<file path="src/rtl/instruction_fetch.sv">
// LEGv8 fetch stage: program counter, IF/ID pipeline register, stall and branch redirect.
// Define IFETCH_PERF_EN to add the FetchCount / BubbleCount performance counters.
module instruction_fetch #(
   parameter logic [63:0] RESET_PC = 64'h0
) (
   input  logic        CLK,
   input  logic        Reset,
   output logic [63:0] InstrAddr,
   input  logic [31:0] InstrData,
   input  logic        Stall,
   input  logic        BranchTaken,
   input  logic [63:0] BranchTarget,
   output logic [31:0] IfId_Instr,
   output logic [63:0] IfId_PC,
   output logic        IfId_Valid,
   output logic        Misaligned
`ifdef IFETCH_PERF_EN
   ,
   output logic [31:0] FetchCount,
   output logic [31:0] BubbleCount
`endif
);

   // state | meaning
   // BOOT  | first cycle after reset, nothing captured, PC held
   // RUN   | fetching; priority BranchTaken > Stall > normal
   typedef enum logic {
      BOOT = 1'b0,
      RUN  = 1'b1
   } state_t;

   state_t      r_state;
   logic [63:0] r_pc;
   logic [31:0] r_instr;
   logic [63:0] r_ifpc;
   logic        r_valid;
   logic        r_mis;
`ifdef IFETCH_PERF_EN
   logic [31:0] r_fetch_cnt;
   logic [31:0] r_bubble_cnt;
`endif

   always_ff @(posedge CLK) begin
      if (Reset) begin
         r_state <= BOOT;
         r_pc    <= RESET_PC;
         r_instr <= 32'h0;
         r_ifpc  <= 64'h0;
         r_valid <= 1'b0;
         r_mis   <= 1'b0;
`ifdef IFETCH_PERF_EN
         r_fetch_cnt  <= 32'h0;
         r_bubble_cnt <= 32'h0;
`endif
      end else begin
         r_mis <= 1'b0;
         case (r_state)
            BOOT: r_state <= RUN;
            RUN: begin
               if (BranchTaken) begin
                  // redirect flushes the wrong-path fetch but keeps the old IF/ID contents
                  r_pc    <= {BranchTarget[63:2], 2'b00};
                  r_valid <= 1'b0;
                  r_mis   <= |BranchTarget[1:0];
               end else if (!Stall) begin
                  r_instr <= InstrData;
                  r_ifpc  <= r_pc;
                  r_valid <= 1'b1;
                  r_pc    <= r_pc + 64'd4;
               end
`ifdef IFETCH_PERF_EN
               if (BranchTaken || Stall)
                  r_bubble_cnt <= r_bubble_cnt + 32'd1;
               else
                  r_fetch_cnt <= r_fetch_cnt + 32'd1;
`endif
            end
            default: r_state <= BOOT;
         endcase
      end
   end

   assign InstrAddr  = r_pc;
   assign IfId_Instr = r_instr;
   assign IfId_PC    = r_ifpc;
   assign IfId_Valid = r_valid;
   assign Misaligned = r_mis;
`ifdef IFETCH_PERF_EN
   assign FetchCount  = r_fetch_cnt;
   assign BubbleCount = r_bubble_cnt;
`endif

endmodule

</file>
<file path="config.mk">
export PLATFORM = asap7
export DESIGN_NAME = instruction_fetch
export DESIGN_NICKNAME = d
export VERILOG_FILES = /design/src/rtl/instruction_fetch.sv
export SDC_FILE = /design/constraint.sdc
export NUM_CORES = 1
export LEC_CHECK = 0
export ABC_AREA = 1
export BUFFER_PORTS_ARGS = -buffer_cell BUFx4_ASAP7_75t_R
export CELL_PAD_IN_SITES_DETAIL_PLACEMENT = 2
export CELL_PAD_IN_SITES_GLOBAL_PLACEMENT = 2
export CORE_MARGIN = 1
export CORE_UTILIZATION = 34
export CORNER = TC
export DETAILED_ROUTE_END_ITERATION = 6
export PLACE_DENSITY_LB_ADDON = 0.1
export SYNTH_ARGS = -nofsm -noshare
export SYNTH_HDL_FRONTEND = slang
export SYNTH_SLANG_ARGS = --single-unit
</file>
<file path="constraint.sdc">
# times in ps, capacitances in fF
create_clock -name CLK -period 350 [get_ports CLK]
set_clock_uncertainty 15 [all_clocks]
set_input_delay 35 -clock CLK [delete_from_list [all_inputs] [get_ports CLK]]
set_output_delay 35 -clock CLK [all_outputs]
set_load 2 [all_outputs]
</file>
==> results.md, run 1 <==
* CTS Sinks at around 160
* Clock tree from TritonCTS: built
* Cells along the critical path: NOR2x1, NAND2x1, NOR2x2, NAND2x1, NOR2x1, XOR2x2, AO21x1, AOI21x1
* Dominant synthesized flop cell: DFFHQNx1_ASAP7_75t_R
* DP HPWL at roughly 3200 um
* GR Util M2 at between 20% and 30%
* Final antenna-violating net count at 0
* Simple-gate area share of the yosys netlist at 30.4%
* Combinational group share of total power at 21.1%
* Max clock buf depth at 2
* RD Place Congestion at 0.569
* Final hold slack at 7.97 ps
* Initial core utilization at between 30% and 40%
* Kind of critical path: register to register
* Postcts setup bufs at 0
* Average detailed-routed wire length per instance at approximately 2.5 um
* Part of the total power dissipated in the clock network at 37.7%
* Final nets at 1764
* Register clock-pin slew on the reported worst setup and hold paths at 17 ps
* Fraction of final layout cells sized beyond drive strength 1 at between 40% and 50%
* Most used cells in the layout excluding fill and tap cells: NAND2x1_ASAP7_75t_R (270), BUFx4_ASAP7_75t_R (258), BUFx2_ASAP7_75t_R (223)
* Highest cell delay on the worst timing path at between 70 and 80 ps
* M3 track demand over resource in global routing at between 20% and 30%
* Portion of total power attributed to sequential cells at between 40% and 50%
* Number of buffers added on ports at 257
* Average vias per placed instance at 6.54
* CTS H-Tree Depth at 4
* RSZ-0062 raised after global routing: false
* Wire length of the first global-routing pass at ~7000 um
* Post-synthesis share of cell area spent on xor and xnor gates at about 1.7%
* Outcome: finished, final reports clean
* Switching part of the total power at 27.5%
* Worst Path Required at between 400 and 500 ps
* LEAKAGE at roughly 180 nW
* Critical Path Source Type: register
* Family with the most delay on the worst path: simple AND/OR/NAND/NOR gates
* Maximum fanout along the worst path at 6
* P&R area growth vs syn at 35.9%
* Arrival time at the worst endpoint at between 300 and 400 ps
* Final hold viol count at 0
* Total of warnings raised by yosys at 1
* Clock root buffer: BUFx4_ASAP7_75t_R
* Number of max-slew violations in the final report at 0
* Overall die height at roughly 22 um
* Largest family of logic cells by synthesized area: simple AND/OR/NAND/NOR gates
* FF+latch count, synth at 159
* Final period util at between 90% and 100%
* DIE WIDTH at approximately 22 um
* Period minus WS final at between 300 and 400 ps
* Drc violations at 0
* I/O Pins at 262
* Synthesized instance count at ~1200
* Power density relative to cell area at ~7700 nW/um^2
* Final Setup Violations at 0
* Netlist area before placement at approximately 140 um^2
* Sum of routed wire length over all layers at ~4500 um
* TritonCTS buffer count at 17
* Most common cell after layout, fill and taps aside: NAND2x1_ASAP7_75t_R
* Pint at between 0.001 and 0.0015 W
* Worst rel slew slack at approximately 43%
* Clk Latency, worst-skew pair at about 90 ps
* Cell Rows at 74
* Number of placed instances, taps included at about 1600
* Area fraction in compound gates after synthesis at 25.1%
* Reported net switching power at 0.000404 W
* Vias post-DR at 11900
* Area of the die at 497 um^2
* Worst IR drop on VDD at 0.00311 V
* DRC marker count from the first detailed-route iteration at 149
* Post-CTS Resized at 0
* Busiest grt layer: M2
* Library cell contributing the largest single delay on the critical path: DFFHQNx1_ASAP7_75t_R
* Adder-cell share of the synthesized area at 0%
* Number of iterations in the first detailed-routing pass at 4
* Average cell area after synthesis at ~0.12 um^2
* Number of buffer and inverter instances along the worst setup path at 0
* Maximum capacitance violations at 0
* GRT Residual Overflow at 0
* Tightest Hold Check Type: input port to register
* Final-layout setup total negative slack at 0 ps
* Worst-Margin Slew at about 180 ps
* Core region area at just over 400 um^2
* Number of global-route vias before repair at between 10000 and 15000
* Share of flip-flops with an asynchronous set or reset at 0%
* Top achievable clock speed at between 2000 and 3000 MHz
* GR Util All Layers at between 10 and 15%
* Category of the worst setup path capture point: register
* Antenna cell count at 0
* Final instance count without filler cells at 1825
* Pin count of the biggest net entering global routing at between 90 and 100
* Synth unique cells at 31
* Global routing usage on M4 at just under 3%
* Seq/Total Area, Yosys at 33.1%
area by class of cell:
class | instances | area, um^2
fill | 2813 | 214
clock inverter | 7 | 1.08
timing repair buffer | 495 | 44.8
sequential | 159 | 46.4
clock buffer | 25 | 5.21
multi-input combinational | 802 | 80.1
tie | 4 | 0.175
tap | 148 | 4.32
inverter | 185 | 8.16
worst reg2reg max path, stage by stage (launching register included):
cell	delay, ps
DFFHQNx1_ASAP7_75t_R	74
NOR2x1_ASAP7_75t_R	29
NAND2x1_ASAP7_75t_R	23
NOR2x2_ASAP7_75t_R	29
NAND2x1_ASAP7_75t_R	28
NOR2x1_ASAP7_75t_R	41
XOR2x2_ASAP7_75t_R	46
AO21x1_ASAP7_75t_R	23
AOI21x1_ASAP7_75t_R	12
through the flow:
step | worst slack, ps | instance area [um^2] | power, W | util, %
detailed placement | 21.0 | 168 | 0.000890 | 41.5
global placement | 22.0 | 168 | 0.000888 | 41.5
CTS | 14.7 | 190 | 0.00147 | 47.0
finish | 11.0 | 190 | 0.00147 | 47.0
global route | 2.60 | 190 | 0.00151 | 47.0
floorplan | 53.3 | 140 | 0.000789 | -
registers in the layout (all words and copies together) (netlist names):
signal      cells
IfId_Valid      1
Misaligned      1
r_state         1
IfId_PC        62
InstrAddr      62
IfId_Instr     32
worst paths after layout:
kind / startpoint / endpoint / slack (ps) / cells past startpoint
worst min-delay path: BranchTarget[2] / InstrAddr[2] / 8 / 4
worst min register to register: InstrAddr[4] / InstrAddr[4] / 56 / 1
worst max register to register: InstrAddr[8] / InstrAddr[27] / 11 / 8
worst max-delay path: InstrAddr[8] / InstrAddr[27] / 11 / 8
routing by layer:
layer	routed length, um	part of all wire [%]	vias up
M1	-	-	4736
M2	1920	42	6556
M3	2240	49	474
M4	223	4.9	178
M5	164	3.6	0
M6	0	0	0
M7	0	0	-
cells by family (layout without fill, tap and decap cells):
kind of cell	after synthesis	after routing
simple gates	475	475
compound gates	312	312
buf+inv	250	712
flops	159	159
xor+xnor	15	15
other cells	1	4
power by group through the flow:
stage,Sequential [W],Clock [W],Combinational (W)
floorplan,0.000619,0,0.000170
global placement,0.000622,0,0.000266
detailed placement,0.000623,0,0.000268
CTS,0.000605,0.000560,0.000310
global route,0.000606,0.000577,0.000326
finish,0.000605,0.000553,0.000310
cells in the mapped netlist (2+ instances only):
cell type / instances / area share [%]
XOR2x2_ASAP7_75t_R: 15 / 1.7
OAI21x1_ASAP7_75t_R: 51 / 4.3
OA211x2_ASAP7_75t_R: 101 / 8.4
BUFx4f_ASAP7_75t_R: 2 / 0.17
OR3x1_ASAP7_75t_R: 6 / 0.38
NOR2x1_ASAP7_75t_R: 141 / 8.8
BUFx5_ASAP7_75t_R: 3 / 0.25
BUFx3_ASAP7_75t_R: 4 / 0.25
INVx1_ASAP7_75t_R: 182 / 5.7
AOI221x1_ASAP7_75t_R: 2 / 0.29
DFFHQNx1_ASAP7_75t_R: 159 / 33
INVx2_ASAP7_75t_R: 3 / 0.13
AOI21x1_ASAP7_75t_R: 80 / 6.7
NAND2x1_ASAP7_75t_R: 270 / 17
OA21x2_ASAP7_75t_R: 39 / 2.8
NAND3x1_ASAP7_75t_R: 2 / 0.23
AND2x2_ASAP7_75t_R: 33 / 2.1
AO22x1_ASAP7_75t_R: 2 / 0.19
AO221x1_ASAP7_75t_R: 2 / 0.21
OR2x2_ASAP7_75t_R: 2 / 0.13
NOR2x2_ASAP7_75t_R: 8 / 0.83
BUFx2_ASAP7_75t_R: 54 / 2.8
AO21x1_ASAP7_75t_R: 34 / 2.1
NAND2x2_ASAP7_75t_R: 6 / 0.63
AND3x1_ASAP7_75t_R: 5 / 0.31
what timing repair did:
| action | in CTS | in global routing |
|---|---|---|
| hold buffers | 218 | 3 |
| setup endpoints to repair | 0 | 0 |
| endpoints found under the hold margin | 94 | 3 |
Note: power is estimated with default switching activity, not from simulation.
==> run 2: changes to the inputs <==
ABC_AREA = 0   (was 1)
CORE_MARGIN = unset   (was 1)
CORE_UTILIZATION = 33   (was 34)
==> run 2 against run 1 <==
The flow now finishes with violations (setup timing). Die area is 9.5% lower. Sequential share of layout area is 2.9 points higher. Clock power is 13% lower. Sequential power is 1% lower. First-iteration DRC count is 88% higher. Setup slack worse by 12 ps. Critical path depth is 2 lower. Area after synthesis is 13% lower. Utilization is 0.059 points lower. Power is 6.4% lower. Routed wire length is 5.6% lower. Critical path type unchanged. Largest cell class unchanged.
==> results.md, run 2 <==
* Outcome: complete, but fails checks (was finished, final reports clean)
* Violated checks: setup timing
* WHS Path Cells at 5 (was 4)
* Average detailed-routed wire length per instance at 2.69 um (was 2.49 um)
* Most frequently used cell type in the post-synthesis netlist: INVx1_ASAP7_75t_R (was NAND2x1_ASAP7_75t_R)
* Tightest Hold Check Type: input port to register (unchanged)
* Most common cell on crit path: OA211x2_ASAP7_75t_R
* M2 wire length at 1840 um (was 1920 um)
* Netlist area before placement at 122 um^2 (was 140 um^2)
* Final Setup Violations at 1 (was 0)
* Most common cell after layout, fill and taps aside: BUFx4_ASAP7_75t_R (was NAND2x1_ASAP7_75t_R)
* Most numerous cell types in the synthesized netlist: INVx1_ASAP7_75t_R (178), DFFHQNx1_ASAP7_75t_R (159), OA211x2_ASAP7_75t_R (107) (was NAND2x1_ASAP7_75t_R (270), INVx1_ASAP7_75t_R (182), DFFHQNx1_ASAP7_75t_R (159))
* Period minus WS final at 351 ps (was 339 ps)
* Top achievable clock speed at 2850 MHz (was 2950 MHz)
* Maximum fanout along the worst path at 7 (was 6)
* Average cell area after synthesis at 0.119 um^2 (was 0.115 um^2)
* Vias post-DR at 11700 (was 11900)
* Multi-input gate area in the final layout at 61.8 um^2 (was 80.1 um^2)
* Average vias per placed instance at 7.35 (was 6.54)
* LEAKAGE at 174 nW (was 179 nW)
* Ranking of synthesized cells by area: DFFHQNx1_ASAP7_75t_R (38%), OA211x2_ASAP7_75t_R (10%), INVx1_ASAP7_75t_R (6.4%) (was DFFHQNx1_ASAP7_75t_R (33%), NAND2x1_ASAP7_75t_R (17%), NOR2x1_ASAP7_75t_R (8.8%))
* Cell Rows at 70 (was 74)
* Synth unique cells at 30 (was 31)
* Overall die height at 21.2 um (was 22.3 um)
* Dominant synthesized flop cell: DFFHQNx1_ASAP7_75t_R (unchanged)
* Share of flip-flops with an asynchronous set or reset at 0% (unchanged)
* Fraction of final layout cells sized beyond drive strength 1 at 49.8% (was 43.9%)
* Worst-Margin Slew at 173 ps (was 182 ps)
* Final antenna-violating net count at 0 (unchanged)
* Pin count of the biggest net entering global routing at 90 (was 91)
* TritonCTS buffer count at 17 (unchanged)
* Number of buffers added on ports at 257 (unchanged)
* RD Place Congestion at 0.575 (was 0.569)
* Family with the most delay on the worst path: simple AND/OR/NAND/NOR gates (unchanged)
* Path depth of the worst reg2reg path at 6 (was 8)
* Worst rel slew slack at 46.0% (was 43.0%)
* Register clock-pin slew on the reported worst setup and hold paths at 17 ps (about the same)
* Cells along the critical path: OR4x2, OR5x1, OR3x1, OA211x2, AO221x1, OA211x2 (was NOR2x1, NAND2x1, NOR2x2, NAND2x1, NOR2x1, XOR2x2, AO21x1, AOI21x1)
* Number of global-route vias before repair at 11200 (was 12200)
* Area of the die at 450 um^2 (was 497 um^2)
* Critical Path Source Type: register (unchanged)
* Wire length of the first global-routing pass at 6450 um (was 6910 um)
* Core region area at 362 um^2 (was 405 um^2)
* Number of buffer and inverter instances along the worst setup path at 0 (unchanged)
* CTS H-Tree Depth at 4 (unchanged)
* Drc violations at 0 (unchanged)
* Number of max-slew violations in the final report at 0 (unchanged)
* Reg area at 46.4 um^2 (unchanged)
* Initial core utilization at 33.6% (was 34.6%)
* Category of the worst setup path capture point: register (unchanged)
* Power density relative to cell area at 8070 nW/um^2 (was 7710 nW/um^2)
* Clock root buffer: BUFx4_ASAP7_75t_R (unchanged)
* Worst IR drop on VDD at 0.00308 V (was 0.00311 V)
* Most area-hungry cell type in the Yosys netlist: DFFHQNx1_ASAP7_75t_R (unchanged)
* Fill cell total of the finished layout at 2484 (was 2813)
* Final period util at 100% (was 96.8%)
* Final nets at 1542 (was 1764)
* Worst slack, placed at -7.08 ps (was 21.0 ps)
* Max clock buf depth at 2 (unchanged)
* Clock tree from TritonCTS: built (unchanged)
* Synthesized instance count at 1019 (was 1212)
* Reg-to-Reg End: InstrAddr[43] (was InstrAddr[27])
* CTS Sinks at 159 (unchanged)
* Final Power at 0.00137 W (was 0.00147 W)
* Worst Path Required at 415 ps (was 404 ps)
* Final hold slack at 5.11 ps (was 7.97 ps)
* Instance area after placement at 155 um^2 (was 168 um^2)
* Number of iterations in the first detailed-routing pass at 4 (unchanged)
* M4 wire length at 316 um (was 223 um)
* Minimum setup slack among reg-to-reg paths at -0.7 ps (was 11 ps)
* Arrival time at the worst endpoint at 415 ps (was 393 ps)
* DIE WIDTH at 21.2 um (was 22.3 um)
* Most used cells in the layout excluding fill and tap cells: BUFx4_ASAP7_75t_R (258), INVx1_ASAP7_75t_R (176), DFFHQNx1_ASAP7_75t_R (159) (was NAND2x1_ASAP7_75t_R (270), BUFx4_ASAP7_75t_R (258), BUFx2_ASAP7_75t_R (223))
* Maximum capacitance violations at 0 (unchanged)
* Area share of the largest cell type after synthesis at 38.1% (was 33.1%)
* DRC marker count from the first detailed-route iteration at 280 (was 149)
* Post-layout worst setup margin at -0.733 ps (was 11.0 ps)
* Kind of critical path: register to register (unchanged)
* DP HPWL at 3050 um (was 3240 um)
* Seq/Total Area, Yosys at 38.1% (was 33.1%)
* GR Util All Layers at 11.3% (was 11.1%)
* Sum of routed wire length over all layers at 4290 um (was 4550 um)
* I/O Pins at 262 (unchanged)
* Antenna cell count at 0 (unchanged)
* Total of warnings raised by yosys at 1 (unchanged)
* Highest cell delay on the worst timing path at 62 ps (was 74 ps)
* FF+latch count, synth at 159 (unchanged)
* P&R area growth vs syn at 39.8% (was 35.9%)
* Endpoint of the worst hold-timing path: InstrAddr[60] (was InstrAddr[2])
* GRT Residual Overflow at 0 (unchanged)
* Final hold viol count at 0 (unchanged)
* Clk Latency, worst-skew pair at 88 ps (was 90 ps)
* Library cell contributing the largest single delay on the critical path: DFFHQNx1_ASAP7_75t_R (unchanged)
* Worst R2R Start: InstrAddr[24] (was InstrAddr[8])
* RSZ-0062 raised after global routing: true (was false)
* Post-route cell area at 170 um^2 (was 190 um^2)
* Hold path startpoint: BranchTarget[60] (was BranchTarget[2])
* M3 WL at 1960 um (was 2240 um)
## run 2: cell count changes in the layout (fill, tap and decap cells not counted), moves of 16 or more
cell	delta
AO32x1_ASAP7_75t_R	+32
OR4x1_ASAP7_75t_R	+56
OR3x1_ASAP7_75t_R	+57
NAND2x1_ASAP7_75t_R	-185
OAI21x1_ASAP7_75t_R	-36
AND2x2_ASAP7_75t_R	-16
BUFx3_ASAP7_75t_R	+79
NOR2x1_ASAP7_75t_R	-119
AOI21x1_ASAP7_75t_R	-73
BUFx2_ASAP7_75t_R	-98
OR2x2_ASAP7_75t_R	+47
## run 2: area by class of cell
cell class,instances,area share [%]
Inverter,178,4.60
Clock inverter,7,0.334
Tie cell,4,0.103
Clock buffer,25,2.63
Tap cell,140,2.40
Timing Repair Buffer,479,26.4
Sequential cell,159,27.3
Multi-Input combinational cell,603,36.3
## run 2: cells by family after synthesis
kind of cell	count (synthesis)	synth area share, %
buf+inv	256	11.3
compound gates	259	24.3
simple gates	344	26.3
flops	159	38.1
other cells	1	0.0359
## run 2: worst max-delay path by stage
stage                        from             to  slack (ps)  depth (start not counted)
CTS                 InstrAddr[16]  InstrAddr[43]          -3                          7
global placement    InstrAddr[13]  InstrAddr[45]          -5                          6
global route        InstrAddr[16]  InstrAddr[43]          -7                          7
detailed placement  InstrAddr[13]  InstrAddr[45]          -7                          6
floorplan            InstrAddr[2]  InstrAddr[56]         -11                          8
finish              InstrAddr[24]  InstrAddr[43]        -0.7                          6
## run 2: power by group
part / total (W) / internal, W / switching [W]
logic: 0.000292 / 0.000161 / 0.000131
clock network: 0.000483 / 0.000265 / 0.000218
registers: 0.000598 / 0.000576 / 0.0000212
## run 2: layer usage
metal  global-route usage, %  share of wire [%]
M7                         0                  0
M6                         0                  0
M5                      3.51                4.0
M4                      3.17                7.4
M3                      21.6                 46
M2                      27.2                 43
## run 2: worst min-delay path, stage by stage
cell and delay, ps:
BUFx2_ASAP7_75t_R 15, BUFx4_ASAP7_75t_R 24, OR3x1_ASAP7_75t_R 29, OAI21x1_ASAP7_75t_R 8
AOI211x1_ASAP7_75t_R 9
## run 2: per-stage QoR
| stage | TNS [ps] | util, % | cells |
|---|---|---|---|
| global route | -21.8 | 47.0 | 1595 |
| finish | -0.733 | 47.0 | 1595 |
| CTS | -2.68 | 46.7 | 1587 |
| global placement | -4.63 | 42.7 | 1427 |
| detailed placement | -14.2 | 42.7 | 1427 |
| floorplan | -25.1 | - | 1022 |
## run 2: timing repair
| action | 4_1_cts | 5_1_grt |
|---|---|---|
| hold buffers | 121 | 2 |
| gates cloned | 0 | 0 |
| setup buffers | 7 | 6 |
| resized for setup | 2 | 4 |
| endpoints found under the setup margin | 6 | 12 |
| hold endpoints to repair | 95 | 2 |
| pin swaps | 3 | 20 |
==> run 3: changes to the inputs <==
CORE_MARGIN = 3   (was unset)
CTS_CLUSTER_SIZE = 40   (was unset)
==> run 3 against run 2 <==
Via count fell by 0.48%. Sequential power barely moved. Worst hold slack improved by 0.96 ps. Utilization rose by 0.11 points. The run now ends clean. Maximum frequency rose by 0.71%. Non-clock buffer count rose by 6.
==> results.md, run 3 (synthesized netlist as in run 2, its figures left out) <==
* Final Setup Violations at 0 (was 1)
* Final period util at 99.5% (was 100%)
* LEAKAGE at 174 nW (about the same)
* Overall die height at 25.2 um (was 21.2 um)
* Pin count of the biggest net entering global routing at 65 (was 90)
* Wire length of the first global-routing pass at 7100 um (was 6450 um)
* Number of buffers added on ports at 257 (unchanged)
* Most common cell after layout, fill and taps aside: BUFx4_ASAP7_75t_R (unchanged)
* Worst-Margin Slew at 134 ps (was 173 ps)
* Vias post-DR at 11700 (about the same)
* I/O Pins at 262 (unchanged)
* DIE WIDTH at 25.2 um (was 21.2 um)
* CTS Sinks at 159 (unchanged)
* Fill cell total of the finished layout at 2516 (was 2484)
* Antenna cell count at 0 (unchanged)
* Clock root buffer: BUFx4_ASAP7_75t_R (unchanged)
* Worst Path Required at 408 ps (was 415 ps)
* M3 WL at 2200 um (was 1960 um)
* Worst IR drop on VDD at 0.00297 V (was 0.00308 V)
* Area of the die at 635 um^2 (was 450 um^2)
* Category of the worst setup path capture point: register (unchanged)
* Most used cells in the layout excluding fill and tap cells: BUFx4_ASAP7_75t_R (258), INVx1_ASAP7_75t_R (176), DFFHQNx1_ASAP7_75t_R (159) (unchanged)
* Power density relative to cell area at 8080 nW/um^2 (was 8070 nW/um^2)
* RD Place Congestion at 0.567 (was 0.575)
* Core region area at 362 um^2 (unchanged)
* Final-layout setup total negative slack at 0 ps (was -0.733 ps)
* DRC marker count from the first detailed-route iteration at 235 (was 280)
* Clock tree from TritonCTS: built (unchanged)
* Average detailed-routed wire length per instance at 3.06 um (was 2.69 um)
* Maximum capacitance violations at 0 (unchanged)
* Top achievable clock speed at 2870 MHz (was 2850 MHz)
* Drc violations at 0 (unchanged)
* CTS H-Tree Depth at 4 (unchanged)
* DP HPWL at 3670 um (was 3050 um)
* Initial core utilization at 33.6% (unchanged)
* Outcome: finished, final reports clean (was complete, but fails checks)
* Clk Latency, worst-skew pair at 88 ps (about the same)
* GRT Residual Overflow at 0 (unchanged)
* Average vias per placed instance at 7.29 (was 7.35)
* Register clock-pin slew on the reported worst setup and hold paths at 18 ps (was 17 ps)
* Fraction of final layout cells sized beyond drive strength 1 at 50.0% (was 49.8%)
* Kind of critical path: register to register (unchanged)
* Cell Rows at 70 (unchanged)
* Sum of routed wire length over all layers at 4890 um (was 4290 um)
* M4 wire length at 535 um (was 316 um)
* Number of global-route vias before repair at 11200 (about the same)
* P&R area growth vs syn at 40.1% (was 39.8%)
* Number of iterations in the first detailed-routing pass at 4 (unchanged)
* M2 wire length at 1890 um (was 1840 um)
* Arrival time at the worst endpoint at 406 ps (was 415 ps)
* Maximum fanout along the worst path at 5 (was 7)
* TritonCTS buffer count at 17 (unchanged)
* Final antenna-violating net count at 0 (unchanged)
* Worst rel slew slack at 58.1% (was 46.0%)
* Final hold viol count at 0 (unchanged)
* Tightest Hold Check Type: input port to register (unchanged)
* Max clock buf depth at 2 (unchanged)
* GR Util All Layers at 8.98% (was 11.3%)
* Period minus WS final at 348 ps (was 351 ps)
* Final core utilization at 47.1% (was 47.0%)
* Critical Path Source Type: register (unchanged)
* Number of max-slew violations in the final report at 0 (unchanged)
* Final nets at 1548 (was 1542)
* RSZ-0062 raised after global routing: true (unchanged)
[run 3: cell count changes in the layout (fill, tap and decap cells not counted), moves of 2 or more]
cell / change
BUFx2_ASAP7_75t_R: +7
NOR3x1_ASAP7_75t_R: -2
BUFx3_ASAP7_75t_R: -2
NOR3x2_ASAP7_75t_R: +2
[run 3: final timing paths]
| check | from | endpoint | slack, ps | cells after the start |
|---|---|---|---|---|
| setup / recovery | InstrAddr[13] | InstrAddr[37] | 2 | 7 |
| hold / removal | BranchTarget[60] | InstrAddr[60] | 6 | 5 |
| setup reg to reg | InstrAddr[13] | InstrAddr[37] | 2 | 7 |
| hold reg to reg | IfId_PC[31] | IfId_PC[31] | 44 | 1 |
[run 3: worst max-delay path, cell delays in order, from the launching register on]
cell	delay (ps)
DFFHQNx1_ASAP7_75t_R	59
OR4x1_ASAP7_75t_R	48
OR5x1_ASAP7_75t_R	64
OR4x1_ASAP7_75t_R	53
BUFx3_ASAP7_75t_R	26
OR3x1_ASAP7_75t_R	33
AOI21x1_ASAP7_75t_R	13
OA21x2_ASAP7_75t_R	21
[run 3: per-layer routing]
layer	up-vias	part of all wire, %	GRT usage (%)
M1	4399	-	-
M4	184	11	4.80
M6	0	0	0
M3	601	45	17.0
M5	2	5.5	3.36
M7	-	0	0
M2	6483	39	18.8
[run 3: area by class of cell]
type | instances | area (um^2) | share of cell area, %
clock buffers | 25 | 4.48 | 2.63
clock inverters | 7 | 0.569 | 0.333
inverters | 178 | 7.83 | 4.59
multi-input cells | 603 | 61.9 | 36.3
flip-flops and latches | 159 | 46.4 | 27.2
well taps | 140 | 4.08 | 2.39
tie cells | 4 | 0.175 | 0.103
repair buffers | 485 | 45.1 | 26.4
[run 3: what timing repair did]
item,in CTS,in global routing
setup endpoints to repair,0,19
hold endpoints to repair,94,5
resized for setup,0,6
setup buffers,0,6
hold buffers,125,5
[run 3: power breakdown]
part           total [W]  internal, W  switching (W)
logic           0.000296     0.000161       0.000134
registers       0.000598     0.000576      0.0000211
clock network   0.000484     0.000265       0.000219
[run 3: stage by stage]
step                power [W]  cell area, um^2  setup slack, ps  hold slack [ps]  cells
floorplan            0.000763              122            -11.2             32.7   1022
global placement     0.000884              155             5.14             43.9   1433
detailed placement   0.000886              155             1.65             43.4   1433
CTS                   0.00138              169           0.0937             1.24   1590
global route          0.00142              171            -7.00           -0.202   1601
finish                0.00138              171             1.75             6.08   1601
